## src/rtl/divide_nonrestoring.sv

```systemverilog
// ---------------------------------------------------------------------------
// divide_nonrestoring
//   Sequential non-restoring divider producing one quotient bit per clock.
//   Every add/subtract goes through one shared ripple-carry add/subtract
//   (RCAS) chain: it does the per-step P +/- B during RUN and the final
//   remainder correction P + B during FIX.
//
//   Configuration macro: SIGNED_DIV_EN
//     undefined : A, B, Q, R are unsigned; no sign logic is built.
//     defined   : A, B, Q, R are two's complement. The core divides the
//                 magnitudes and FIX applies the signs (truncating division).
//
// Ports
//   clk   in   1      clock, rising edge
//   rst   in   1      asynchronous active-high reset
//   load  in   1      start strobe, samples A and B on the same edge
//   A     in   WIDTH  dividend
//   B     in   WIDTH  divisor
//   Q     out  WIDTH  quotient (registered)
//   R     out  WIDTH  remainder (registered)
//   busy  out  1      division in progress (RUN or FIX)
//   done  out  1      one-cycle pulse, Q/R valid from this cycle on
//   dz    out  1      divide-by-zero flag, held until next load with B!=0
// ---------------------------------------------------------------------------
module divide_nonrestoring #(
  parameter int WIDTH = 8
) (
  input  logic             clk,
  input  logic             rst,
  input  logic             load,
  input  logic [WIDTH-1:0] A,
  input  logic [WIDTH-1:0] B,
  output logic [WIDTH-1:0] Q,
  output logic [WIDTH-1:0] R,
  output logic             busy,
  output logic             done,
  output logic             dz
);

  localparam int CW = $clog2(WIDTH + 1);
  localparam logic [CW-1:0] CNT_INIT = CW'(WIDTH);
  localparam logic [CW-1:0] CNT_ONE  = CW'(1);

  typedef enum logic [1:0] {
    S_IDLE,
    S_RUN,
    S_FIX
  } state_t;

  state_t r_state;
  state_t w_state_next;

  logic [WIDTH:0]   r_p;      // signed partial remainder, one bit wider than B
  logic [WIDTH-1:0] r_aq;     // dividend shifting out / quotient shifting in
  logic [WIDTH-1:0] r_b;      // latched divisor (magnitude in signed build)
  logic [CW-1:0]    r_count;

  logic             w_start;
  logic             w_dz_hit;
  logic             w_fix_wr;
  logic             w_b_zero;

  logic [WIDTH-1:0] w_a_mag;
  logic [WIDTH-1:0] w_b_mag;
  logic [WIDTH-1:0] w_q_fin;
  logic [WIDTH-1:0] w_r_fin;
  logic [WIDTH-1:0] w_rem;

  // -------------------------------------------------------------------------
  // Operand conditioning and result sign application
  // -------------------------------------------------------------------------
`ifdef SIGNED_DIV_EN
  localparam logic [WIDTH-1:0] ONE = WIDTH'(1);

  logic r_neg_q;
  logic r_neg_r;

  // Magnitude of -2^(WIDTH-1) is 2^(WIDTH-1), which still fits unsigned.
  assign w_a_mag = A[WIDTH-1] ? (~A + ONE) : A;
  assign w_b_mag = B[WIDTH-1] ? (~B + ONE) : B;
  // -2^(WIDTH-1) / -1 falls out naturally: magnitude quotient 2^(WIDTH-1)
  // with no negation is exactly the wrapped value.
  assign w_q_fin = r_neg_q ? (~r_aq + ONE) : r_aq;
  assign w_r_fin = r_neg_r ? (~w_rem + ONE) : w_rem;
`else
  assign w_a_mag = A;
  assign w_b_mag = B;
  assign w_q_fin = r_aq;
  assign w_r_fin = w_rem;
`endif

  assign w_b_zero = (B == '0);

  // -------------------------------------------------------------------------
  // Shared RCAS chain
  //   RUN: operand is {P,Aq} shifted left by one; subtract when P >= 0.
  //   FIX: operand is P itself; always add (used only when P < 0).
  // -------------------------------------------------------------------------
  logic [WIDTH:0] w_p_sh;
  logic [WIDTH:0] w_add_a;
  logic [WIDTH:0] w_add_b;
  logic [WIDTH:0] w_sum;
  logic [WIDTH:0] w_carry;
  logic           w_sub;

  assign w_p_sh  = {r_p[WIDTH-1:0], r_aq[WIDTH-1]};
  assign w_sub   = (r_state == S_RUN) && !r_p[WIDTH];
  assign w_add_a = (r_state == S_RUN) ? w_p_sh : r_p;
  assign w_add_b = {1'b0, r_b} ^ {(WIDTH + 1){w_sub}};
  assign w_carry[0] = w_sub;

  generate
    for (genvar gi = 0; gi <= WIDTH; gi++) begin : g_rcas
      assign w_sum[gi] = w_add_a[gi] ^ w_add_b[gi] ^ w_carry[gi];
      // Carry out of the MSB is discarded: the result always fits in WIDTH+1.
      if (gi < WIDTH) begin : g_carry
        assign w_carry[gi+1] = (w_add_a[gi] & w_add_b[gi]) |
                               (w_carry[gi] & (w_add_a[gi] ^ w_add_b[gi]));
      end
    end
  endgenerate

  // Final remainder: correct a negative partial remainder by adding B back.
  assign w_rem = r_p[WIDTH] ? w_sum[WIDTH-1:0] : r_p[WIDTH-1:0];

  // -------------------------------------------------------------------------
  // FSM
  // -------------------------------------------------------------------------
  always_ff @(posedge clk or posedge rst) begin
    if (rst) begin
      r_state <= S_IDLE;
    end else begin
      r_state <= w_state_next;
    end
  end

  always_comb begin
    w_state_next = r_state;
    w_start      = 1'b0;
    w_dz_hit     = 1'b0;
    w_fix_wr     = (r_state == S_FIX);

    case (r_state)
      S_RUN:   if (r_count == CNT_ONE) w_state_next = S_FIX;
      S_FIX:   w_state_next = S_IDLE;
      default: w_state_next = S_IDLE;
    endcase

    // A load in any state is accepted: it aborts RUN, and in FIX it starts
    // the next operation after the current result has been written.
    if (load) begin
      if (w_b_zero) begin
        w_dz_hit     = 1'b1;
        w_state_next = S_IDLE;
      end else begin
        w_start      = 1'b1;
        w_state_next = S_RUN;
      end
    end
  end

  assign busy = (r_state != S_IDLE);

  // -------------------------------------------------------------------------
  // Datapath and result registers
  // -------------------------------------------------------------------------
  always_ff @(posedge clk or posedge rst) begin
    if (rst) begin
      r_p     <= '0;
      r_aq    <= '0;
      r_b     <= '0;
      r_count <= '0;
      Q       <= '0;
      R       <= '0;
      done    <= 1'b0;
      dz      <= 1'b0;
`ifdef SIGNED_DIV_EN
      r_neg_q <= 1'b0;
      r_neg_r <= 1'b0;
`endif
    end else begin
      done <= 1'b0;

      if (w_fix_wr) begin
        Q    <= w_q_fin;
        R    <= w_r_fin;
        done <= 1'b1;
      end

      // A divide-by-zero load coinciding with FIX takes precedence on Q/R.
      if (w_dz_hit) begin
        Q    <= '1;
        R    <= A;
        dz   <= 1'b1;
        done <= 1'b1;
      end else if (w_start) begin
        r_p     <= '0;
        r_aq    <= w_a_mag;
        r_b     <= w_b_mag;
        r_count <= CNT_INIT;
        dz      <= 1'b0;
`ifdef SIGNED_DIV_EN
        r_neg_q <= A[WIDTH-1] ^ B[WIDTH-1];
        r_neg_r <= A[WIDTH-1];
`endif
      end else if (r_state == S_RUN) begin
        r_p     <= w_sum;
        r_aq    <= {r_aq[WIDTH-2:0], ~w_sum[WIDTH]};
        r_count <= r_count - CNT_ONE;
      end
    end
  end

endmodule

```

## config.mk

```make
export PLATFORM = ihp-sg13g2
export DESIGN_NAME = divide_nonrestoring
export DESIGN_NICKNAME = d
export VERILOG_FILES = /design/src/rtl/divide_nonrestoring.sv
export SDC_FILE = /design/constraint.sdc
export NUM_CORES = 1
export LEC_CHECK = 0
export BUFFER_PORTS_ARGS = -buffer_cell sg13g2_buf_2
export CAP_MARGIN = 30
export CORE_MARGIN = 25
export CORE_UTILIZATION = 45
export CTS_BUF_LIST = sg13g2_buf_8
export DETAILED_ROUTE_END_ITERATION = 7
export GPL_TIMING_DRIVEN = 0
export MAX_ROUTING_LAYER = Metal4
export PLACE_DENSITY = 0.7
export SETUP_SLACK_MARGIN = 0.2
export SYNTH_ARGS = -nofsm -noshare
export SYNTH_HDL_FRONTEND = slang
export SYNTH_SLANG_ARGS = --single-unit
export TNS_END_PERCENT = 5
```

## constraint.sdc

```tcl
create_clock -name clk -period 1.95 [get_ports clk]
set_input_delay 0.195 -clock clk [delete_from_list [all_inputs] [get_ports clk]]
set_output_delay 0.195 -clock clk [all_outputs]
set_load 0.02 [all_outputs]
```

# == Yosys cells after proc, flatten, opt, wreduce, memory -nomap -nowiden ==
# Cells that the tools add are included.
# word_totals
inputBits,19
wordCells,92
register_bits,49
# op_classes
add_sub_neg,1
bitwise_logic,45
n_reduce_logical,9
n_mux,24
n_eq_ne,4
# op_table
operator,count
2-to-1 mux 8 bit,7
2-to-1 mux 9 bit,3
XOR 1 bit,18
AND 1 bit,16
2-to-1 mux 1 bit,9
XOR 8 x 9 -> 9 bit,1
logical NOT 8 bit,1
2-to-1 mux 4 bit,2
OR 1 bit,8
nonzero test 2 bit,4
2-to-1 mux 2 bit,3
"equality test 4 x 1 -> 1 bit, second input constant",1
AND reduction 2 bit,2
"subtractor 4 x 1 -> 4 bit, second input constant",1
"inequality test 3 bit, second input constant",1
"equality test 2 x 1 -> 1 bit, second input constant",1
"equality test 2 bit, second input constant",1
inverter 1 bit,2
logical AND 1 bit,1
logical NOT 1 bit,1

# == Depth between registers and ports, before layout ==
# Gate-level depths: netlist (run 1).
# logic_depth
ltp_word,24
ltp_mapped,11

# == Worst setup path before layout (run 1) ==
# Ideal clock, no wire load.
# synth_path
path_kind,register to register
startpoint,register r_state[0]
endpoint,register r_p[8]
arrival_time_ns,1.494
slack_ns,0.318
setup_ns,0.138
stages_incl_launch_ff,11
cell_sequence,dfrbpq_1 > nor2b_2 > buf_8 > mux2_1 > xnor2_1 > o21ai_1 > nand2_1 > a221oi_1 > a221oi_1 > xnor2_1 > a221oi_1
# synth_via
elab_chain_cells,23
word_cells_on_any_way,42
classes_between,eq/ne (1); mux (3); bitwise (35); reduce/logical (3)
# synth_rtl
item,line,rtl
"start, declared",50,state_t r_state;
"start signal, assigned",133,r_state <= w_state_next;
equality test 2 x 1 -> 1 bit *,"107, 108, 206",
logical AND 1 bit,107,assign w_sub = (r_state == S_RUN) && !r_p[WIDTH];
XOR 8 x 9 -> 9 bit,109,"assign w_add_b = {1'b0, r_b} ^ {(WIDTH + 1){w_sub}};"
XOR 1 bit,118,(w_carry[gi] & (w_add_a[gi] ^ w_add_b[gi]));
AND 1 bit,118,
OR 1 bit,117,assign w_carry[gi+1] = (w_add_a[gi] & w_add_b[gi]) |
AND 1 bit,118,
OR 1 bit,117,
(+7 left out),--,
OR 1 bit,117,
AND 1 bit,118,
OR 1 bit,117,
AND 1 bit,118,
OR 1 bit,117,
XOR 1 bit,114,assign w_sum[gi] = w_add_a[gi] ^ w_add_b[gi] ^ w_carry[gi];
2-to-1 mux 9 bit,206,end else if (r_state == S_RUN) begin
2-to-1 mux 9 bit,196,end else if (w_start) begin
"end signal, assigned",207,r_p <= w_sum;
"end, declared",53,logic [WIDTH:0] r_p;
# Mark *: on every way between the ends. The rest lies on a longest branch, timed or not. The select of a mux whose other input is x is not followed.
# A chain may end at the register's enable or synchronous reset.

# == Final worst setup path (run 1) ==
# Ends and elaborated chain as after synthesis.

==> flow_summary_export.csv, run 1 <==
group,metric,value,unit
placement,dp_hpwl,9.06,mm
cts,clk_pin_slew,0.03,ns
drt,drc,0,
timing,hold_viol_final,0,
cts,numCtsBuffers,9,
synthesis,syn_area,5300,um2
worst_setup_path,cp.arrival,1.84,ns
synthesis,synthesis.nets,352,
die,n_tap_cell,0,
status,status,"finished, final reports clean",
die,start_util,46.3,%
drt,ant_nets,0,
drt,dr.pass1.iters,4,
die,die_h,158,um
drt,drt-total-wl,12.0,mm
placement,dp_slack,-0.261,ns
synthesis,yosys.area.top_type,"dfrbpq_1",
global_routing,grt_pass1_wl,18.9,mm
global_routing,grt_use_total,9.16,%
synthesis,synth_cells,333,
global_routing,grt_max_degree,9,
die,die_x,158,um
cts,clk_latency,0.18,ns
power_and_ir_drop,leakage,355,nW
worst_setup_path,start_kind,"flop",
drt,post_drt_wl_per_cell,28.1,um
placement,placed_cell_area,5810,um2
timing,fin_ws,0.143,ns
timing,fin_crit,1.81,ns
timing,clock.fmax,0.553,GHz
power_and_ir_drop,p_per_area,590,nW/um2
timing,tightest_slew,0.295,ns
timing,maxSlewHeadroom,88.2,%
placement,gp_congestion,0.581,
drt,vias_per_cell,6.27,
drt,metal2Wirelength,6.27,mm
die,num_rows,28,
drt,vias,2676,
timing,slew_viol_final,0,
worst_setup_path,critPathMaxFanout,7,
cts,cts-root-buf,"buf_8",
finish,area_growth,19.6,%
timing,drv_fanout,0,
drt,wl_metal4,609,um
timing,fin_crit_sh,92.7,%
run,cap_violations,0,
die,coreArea,11400,um2
drt,route.metal3.wl,5.12,mm
die,dieArea,25100,um2
drt,drt_iter0_markers,227,
synthesis,synth_area_leaders,"dfrbpq_1, mux2_1, xnor2_1",
finish,diodes,0,
cts,cts_sinks,49,
timing,rsz0062_at_grt,"yes",
die,ioPinCount,38,
cts,htreeDepth,3,
synthesis,synth_seq_cells,49,
min_path,hp-class,"input pin to flop",
synthesis,syn_area_per_cell,15.9,um2
global_routing,antenna_found_initial,0,
synthesis,yosysTopAreaCellShare,45.3,%
placement,portBuffers,37,
cts,cts_tree,"done",
synthesis,yosysWarnings,1,
global_routing,grt_pass1_vias,2748,
power_and_ir_drop,ir_drop,6.38,mV
finish,nets,441,
worst_setup_path,crit_path_end_kind,"flop",
timing,skew,0.00454,ns
worst_setup_path,setup.worst_path.class,"flop to flop",
finish,fin_area,6330,um2
synthesis,synth-seq-area-share,45.3,%
worst_setup_path,worst_ep_required_time,1.98,ns
finish,drive_above_1_share,15.0,%
synthesis,ys_types,27,
finish,final_cell_mix,"dfrbpq_1, buf_1, nand2_1, buf_2, nand3_1",
finish,mostFrequentLayoutCell,"dfrbpq_1",
timing,setup_violations,0,
global_routing,overflow,0,
cts,clock_path_buffers,2,
[synthesized netlist by cell type]
library cell	number
nor2_1	19
a21o_1	7
buf_1	13
buf_4	2
nand4_1	2
and4_1	1
nand3_1	33
nor3_1	6
buf_8	2
a21oi_2	1
nand2b_1	9
inv_1	16
nor2b_1	5
a221oi_1	5
xnor2_1	26
nand2_1	42
and2_1	9
nor2b_2	1
or2_1	1
a22oi_1	11
nor4_1	5
xor2_1	6
mux2_1	21
o21ai_1	26
dfrbpq_1	49
a21oi_1	13
and3_1	2
[cells by family (layout without fill, tap and decap cells)]
group                  count (synthesis)  after routing  synth area share [%]
flip-flops                            49             49                  45.3
XOR/XNOR                              32             32                  8.77
multiplexers                          21             21                  7.19
buffers and inverters                 33            127                  4.87
AND/OR/NAND/NOR                      135            135                  21.6
AO/OA/AOI/OAI                         63             63                  12.3
[stage by stage]
stage               std cells  hold slack (ns)  TNS [ns]  utilization [%]  power, mW
global placement          370            0.292         0             49.3       2.95
global route              427            0.203         0             55.4       3.94
CTS                       424            0.199         0             55.1       3.70
finish                    427            0.220         0             55.4       3.74
detailed placement        395            0.297    -0.753             50.9       3.00
floorplan                 333            0.269         0                -       2.66
[critical path, cell delays in order (launching register included)]
cell      delay, ns
dfrbpq_2       0.18
nor2b_2        0.11
buf_8          0.09
buf_16         0.07
buf_16         0.07
buf_16         0.06
nand3_1        0.08
and2_1         0.11
o21ai_1        0.16
a21oi_2        0.11
buf_1          0.10
a22oi_1        0.13
a221oi_1       0.11
xnor2_1        0.13
a221oi_1       0.16
[path summary, 6_finish.rpt]
check	startpoint	to	slack, ns	cells after the start
max reg2reg	r_state[0]	r_p[8]	0.14	14
max in group asynchronous	rst	r_b[5]	0.97	5
min reg2reg	dz	dz	0.30	2
max	r_state[0]	r_p[8]	0.14	14
min in group asynchronous	rst	r_p[4]	0.39	3
min	A[0]	R[0]	0.22	3
[flip-flops by register name, indices dropped and copies added, names as in the netlist]
signal and cells:
r_b 8, dz 1, r_p 9, r_aq 8
R 8, done 1, Q 8, r_count 4
r_state 2
[repair_timing]
| action | in CTS | in global routing |
|---|---|---|
| gates cloned | 0 | 0 |
| endpoints found under the setup margin | 23 | 18 |
| hold buffers | 0 | 0 |
| setup buffers | 13 | 3 |
| pin swaps | 9 | 3 |
| resized for setup | 16 | 3 |
[area by class of cell]
type / instances / area [um2]
buffer: 17 / 203
clock buffer: 9 / 212
clock inverter: 7 / 38.1
fill: 641 / 5100
inverter: 16 / 87.1
multi-input combinational: 251 / 2650
sequential: 49 / 2400
timing repair buffer: 78 / 738
[routing by layer]
layer	vias up	share of wire (%)	global-route usage (%)
Metal1	1371	-	-
Metal2	1221	52	17.3
Metal3	84	43	9.72
Metal4	0	5.1	0.264
Metal5	-	0	-
[power by group]
| part | switching (mW) | internal, mW |
|---|---|---|
| combinational | 0.730 | 0.615 |
| clock | 0.270 | 0.351 |
| sequential | 0.132 | 1.64 |
No activity file was read; power rests on OpenSTA's default activity.
==> run 2, diff against run 1 <==
Settings changed: RECOVER_POWER set to 25.
==> flow_summary_export.csv, run 2 (same netlist as run 1, synthesis figures left out) <==
group,metric,value,unit
run,cap_violations,0,
die,start_util,46.3,%
finish,largest_reg_flops,9,
worst_setup_path,cp.arrival,1.84,ns
timing,clock.fmax,0.553,GHz
power_and_ir_drop,p_int,2.59,mW
status,status,"finished, final reports clean",
finish,area_growth,18.9,%
global_routing,overflow,0,
die,ioPinCount,38,
worst_setup_path,setup.worst_path.class,"flop to flop",
power_and_ir_drop,leakage,356,nW
power_and_ir_drop,power_frac_seq,47.6,%
min_path,hp-class,"input pin to flop",
timing,drv_fanout,0,
cts,cts-root-buf,"buf_8",
cts,cts_tree,"done",
die,coreArea,11400,um2
global_routing,grt_pass1_vias,2748,
cts,numCtsBuffers,9,
placement,dp_hpwl,9.06,mm
power_and_ir_drop,totalPowerFinal,3.72,mW
timing,setup_violations,0,
finish,drive_above_1_share,10.8,%
worst_setup_path,worst_ep_required_time,1.98,ns
drt,drt-total-wl,12.0,mm
timing,hold_viol_final,0,
cts,cts_sinks,49,
global_routing,antenna_found_initial,0,
placement,gp_congestion,0.581,
die,die_h,158,um
finish,regMostFlops,"r_p",
finish,final_cell_mix,"buf_1, dfrbpq_1, nand2_1",
drt,vias,2666,
timing,skew,0.00434,ns
power_and_ir_drop,ir_drop,6.39,mV
finish,nets,441,
timing,fin_crit_sh,92.7,%
timing,tightest_slew,0.299,ns
drt,drc,0,
power_and_ir_drop,swShare,30.4,%
power_and_ir_drop,pwr-share-comb,35.7,%
global_routing,grt_max_degree,9,
timing,setup_tns,0,ns
timing,hold-worst-slack,0.218,ns
die,num_rows,28,
finish,mostFrequentLayoutCell,"buf_1",
drt,dr.pass1.iters,4,
timing,maxSlewHeadroom,88.1,%
cts,hold_buffers,0,
timing,rsz0062_at_grt,"yes",
die,dieArea,25100,um2
finish,layoutNonFillerInstCount,427,
placement,portBuffers,37,
drt,post_drt_wl_per_cell,28.1,um
worst_setup_path,critPathMaxFanout,8,
power_and_ir_drop,power.share.clock,16.7,%
timing,slew_viol_final,0,
power_and_ir_drop,power_switching,1.13,mW
power_and_ir_drop,p_per_area,590,nW/um2
finish,diodes,0,
cts,clk_latency,0.18,ns
cts,clock_path_buffers,2,
finish,fin_util,55.1,%
die,n_tap_cell,0,
worst_setup_path,start_kind,"flop",
drt,ant_nets,0,
worst_setup_path,crit_path_end_kind,"flop",
drt,drt_iter0_markers,246,
placement,placed_cells,395,
drt,vias_per_cell,6.24,
global_routing,grt_use_total,9.16,%
cts,htreeDepth,3,
cts,clk_pin_slew,0.03,ns
timing,fin_crit,1.81,ns
global_routing,grt_pass1_wl,18.9,mm
die,die_x,158,um
## run 2: power by group through the flow
stage	Sequential (mW)	Combinational, mW	Clock [mW]
6_report	1.77	1.33	0.620
5_1_grt	1.79	1.46	0.667
4_1_cts	1.77	1.30	0.631
3_5_place_dp	1.78	1.22	0
3_3_place_gp	1.78	1.17	0
2_1_floorplan	1.80	0.857	0
## run 2: path summary, 6_finish.rpt
path	startpoint	endpoint	slack, ns	cells after the start
worst max register to register	r_p[8]	r_p[8]	0.14	12
worst min register to register	dz	dz	0.30	2
min in group asynchronous	rst	r_p[4]	0.39	3
max in group asynchronous	rst	r_b[5]	0.98	5
worst max-delay path	r_p[8]	r_p[8]	0.14	12
worst min-delay path	A[0]	R[0]	0.22	3
## run 2: metal layers
metal	track usage (%)	up-vias	wire length, um
Metal5	-	-	0
Metal4	0.264	0	602
Metal2	17.3	1217	6280
Metal1	-	1367	-
Metal3	9.72	82	5120
## run 2: worst max-delay path, stage by stage, from the launching register on
cell	delay [ns]
dfrbpq_1	0.18
buf_8	0.09
buf_4	0.08
buf_2	0.13
nand2b_1	0.15
and2_1	0.11
a22oi_1	0.08
xnor2_1	0.22
nand3_1	0.13
nor2_1	0.15
nor3_1	0.09
xnor2_1	0.10
a221oi_1	0.14
## run 2: stage by stage
step | worst slack (ns) | instance area (um2)
after floorplan | 0.318 | 5300
after global placement | 0.143 | 5630
after detailed placement | -0.261 | 5810
after CTS | 0.196 | 6300
after global routing | 0.0417 | 6300
final | 0.142 | 6300
## run 2: final cells by class
| type | instances | area, um2 |
|---|---|---|
| fill | 643 | 5130 |
| multi-input combinational | 251 | 2650 |
| sequential | 49 | 2400 |
| timing repair buffer | 78 | 706 |
| clock buffer | 9 | 212 |
| buffer | 17 | 203 |
| inverter | 16 | 87.1 |
| clock inverter | 7 | 38.1 |
## run 2: repair_timing
action	CTS	global route
setup buffers	13	3
setup endpoints to repair	23	18
gates resized for setup	16	3
pin swaps	9	3
endpoints found under the hold margin	0	0
==> run 3, diff against run 2 <==
Settings changed: CORE_ASPECT_RATIO set to 1.4, GPL_TIMING_DRIVEN 0 to unset.
==> flow_summary_export.csv, run 3 (same netlist as run 1, synthesis figures left out) <==
group,metric,value,unit
status,status,"finished, final reports clean",
timing,fin_crit,1.81,ns
worst_setup_path,crit_chain,"nor2b_2, buf_8, mux2_1, xnor2_1, o21ai_1, nand2_2, a221oi_1, a221oi_1, xnor2_1, a221oi_1",
drt,ant_nets,0,
finish,diodes,0,
cts,hold_buffers,0,
finish,nets,433,
timing,rsz0062_at_grt,"yes",
drt,post_drt_wl_per_cell,26.3,um
finish,largest_reg_flops,9,
drt,dr.pass1.iters,4,
worst_setup_path,worst_ep_required_time,1.98,ns
worst_setup_path,crit_path_end_kind,"flop",
worst_setup_path,cp_common_cell,"a221oi_1",
die,start_util,46.6,%
global_routing,use_metal4,0,%
finish,fill_cells,656,
power_and_ir_drop,ir_drop,3.73,mV
cts,cts_tree,"done",
worst_setup_path,critPathMaxFanout,8,
timing,tightest_slew,0.385,ns
min_path,hp-class,"input pin to flop",
die,n_tap_cell,0,
worst_setup_path,setup.worst_path.class,"flop to flop",
die,die_x,142,um
global_routing,grt_use_total,8.37,%
global_routing,metal2_usage,16.8,%
cts,cts_sinks,49,
drt,drc,0,
global_routing,grt_pass1_wl,16.8,mm
worst_setup_path,cpLargestDelayFamily,"compound AO/OA/AOI/OAI gates",
run,cap_violations,0,
placement,gp_congestion,0.628,
timing,skew,0.00483,ns
timing,setup_tns,0,ns
global_routing,grt_max_degree,9,
worst_setup_path,start_kind,"flop",
cts,clk_pin_slew,0.03,ns
worst_setup_path,critical_path_buf_inv_count,1,
drt,vias_per_cell,6.37,
timing,maxSlewHeadroom,84.6,%
power_and_ir_drop,p_per_area,598,nW/um2
timing,slew_viol_final,0,
global_routing,use_metal3,8.33,%
drt,drt-total-wl,11.0,mm
die,dieArea,25300,um2
finish,fin_util,53.9,%
worst_setup_path,slowest_delay,0.24,ns
power_and_ir_drop,leakage,358,nW
finish,mostFrequentLayoutCell,"buf_1",
die,coreArea,11400,um2
finish,regMostFlops,"r_p",
cts,clk_latency,0.18,ns
placement,dp_hpwl,8.60,mm
timing,setup_violations,0,
cts,numCtsBuffers,9,
timing,clock.fmax,0.553,GHz
die,die_h,178,um
placement,portBuffers,37,
global_routing,grt_busiest_layer,"Metal2",
finish,final_cell_mix,"buf_1, dfrbpq_1, nand2_1",
die,num_rows,33,
drt,drt_iter0_markers,178,
die,ioPinCount,38,
cts,clock_path_buffers,2,
global_routing,grt_pass1_vias,2543,
finish,area_growth,15.8,%
cts,htreeDepth,3,
global_routing,antenna_found_initial,0,
timing,fin_crit_sh,92.8,%
timing,hold_viol_final,0,
drt,vias,2669,
timing,drv_fanout,0,
worst_setup_path,crit_slowest_cell,"a221oi_1",
cts,cts-root-buf,"buf_8",
worst_setup_path,cp.arrival,1.84,ns
global_routing,overflow,0,
finish,drive_above_1_share,12.9,%
## run 3: worst paths after layout
kind                       slack, ns     end  cells after the start  startpoint
max                             0.14  r_p[8]                     10  r_state[0]
max in group asynchronous       1.15  r_b[3]                      4         rst
min reg2reg                     0.31      dz                      2          dz
min in group asynchronous       0.25    Q[0]                      2         rst
min                             0.21    R[3]                      3        A[3]
max reg2reg                     0.14  r_p[8]                     10  r_state[0]
## run 3: cell type report
class / instances / area [um2] / share of cell area (%)
Clock inverter: 7 / 38.1 / 0.621
Timing Repair Buffer: 87 / 728 / 11.9
Sequential cell: 49 / 2400 / 39.2
Clock buffer: 9 / 212 / 3.46
Inverter: 16 / 87.1 / 1.42
Multi-Input combinational cell: 251 / 2660 / 43.4
## run 3: worst reg2reg max path, delay by kind of cell (launching register included)
family | cells | stage delay (ns)
compound gates | 4 | 0.73
xor+xnor | 2 | 0.23
buf+inv | 1 | 0.10
flops | 1 | 0.20
mux | 1 | 0.16
simple gates | 2 | 0.24
## run 3: layer usage
| metal | wire length (um) | up-vias |
|---|---|---|
| Metal2 | 5950 | 1215 |
| Metal3 | 4440 | 100 |
| Metal5 | 0 | - |
| Metal4 | 633 | 0 |
| Metal1 | - | 1354 |
## run 3: where the power goes
group / internal, mW / switching (mW) / total, mW
sequential: 1.64 / 0.148 / 1.79
clock: 0.351 / 0.263 / 0.614
combinational: 0.583 / 0.682 / 1.27
## run 3: what timing repair did
action,CTS,global route
hold endpoints to repair,0,0
setup buffers,4,6
pin swaps,4,6
gates resized for setup,4,6
endpoints found under the setup margin,6,6
## run 3: metrics by stage
stage,instance area [um2],std cells,setup slack [ns],total power [mW],hold WS (ns)
after floorplan,5300,333,0.318,2.66,0.269
after global placement,5770,393,0.161,2.95,0.290
after detailed placement,5770,393,0.0789,2.99,0.303
after CTS,6070,413,0.206,3.64,0.197
after global routing,6130,419,0.0878,3.87,0.199
final,6130,419,0.141,3.67,0.213
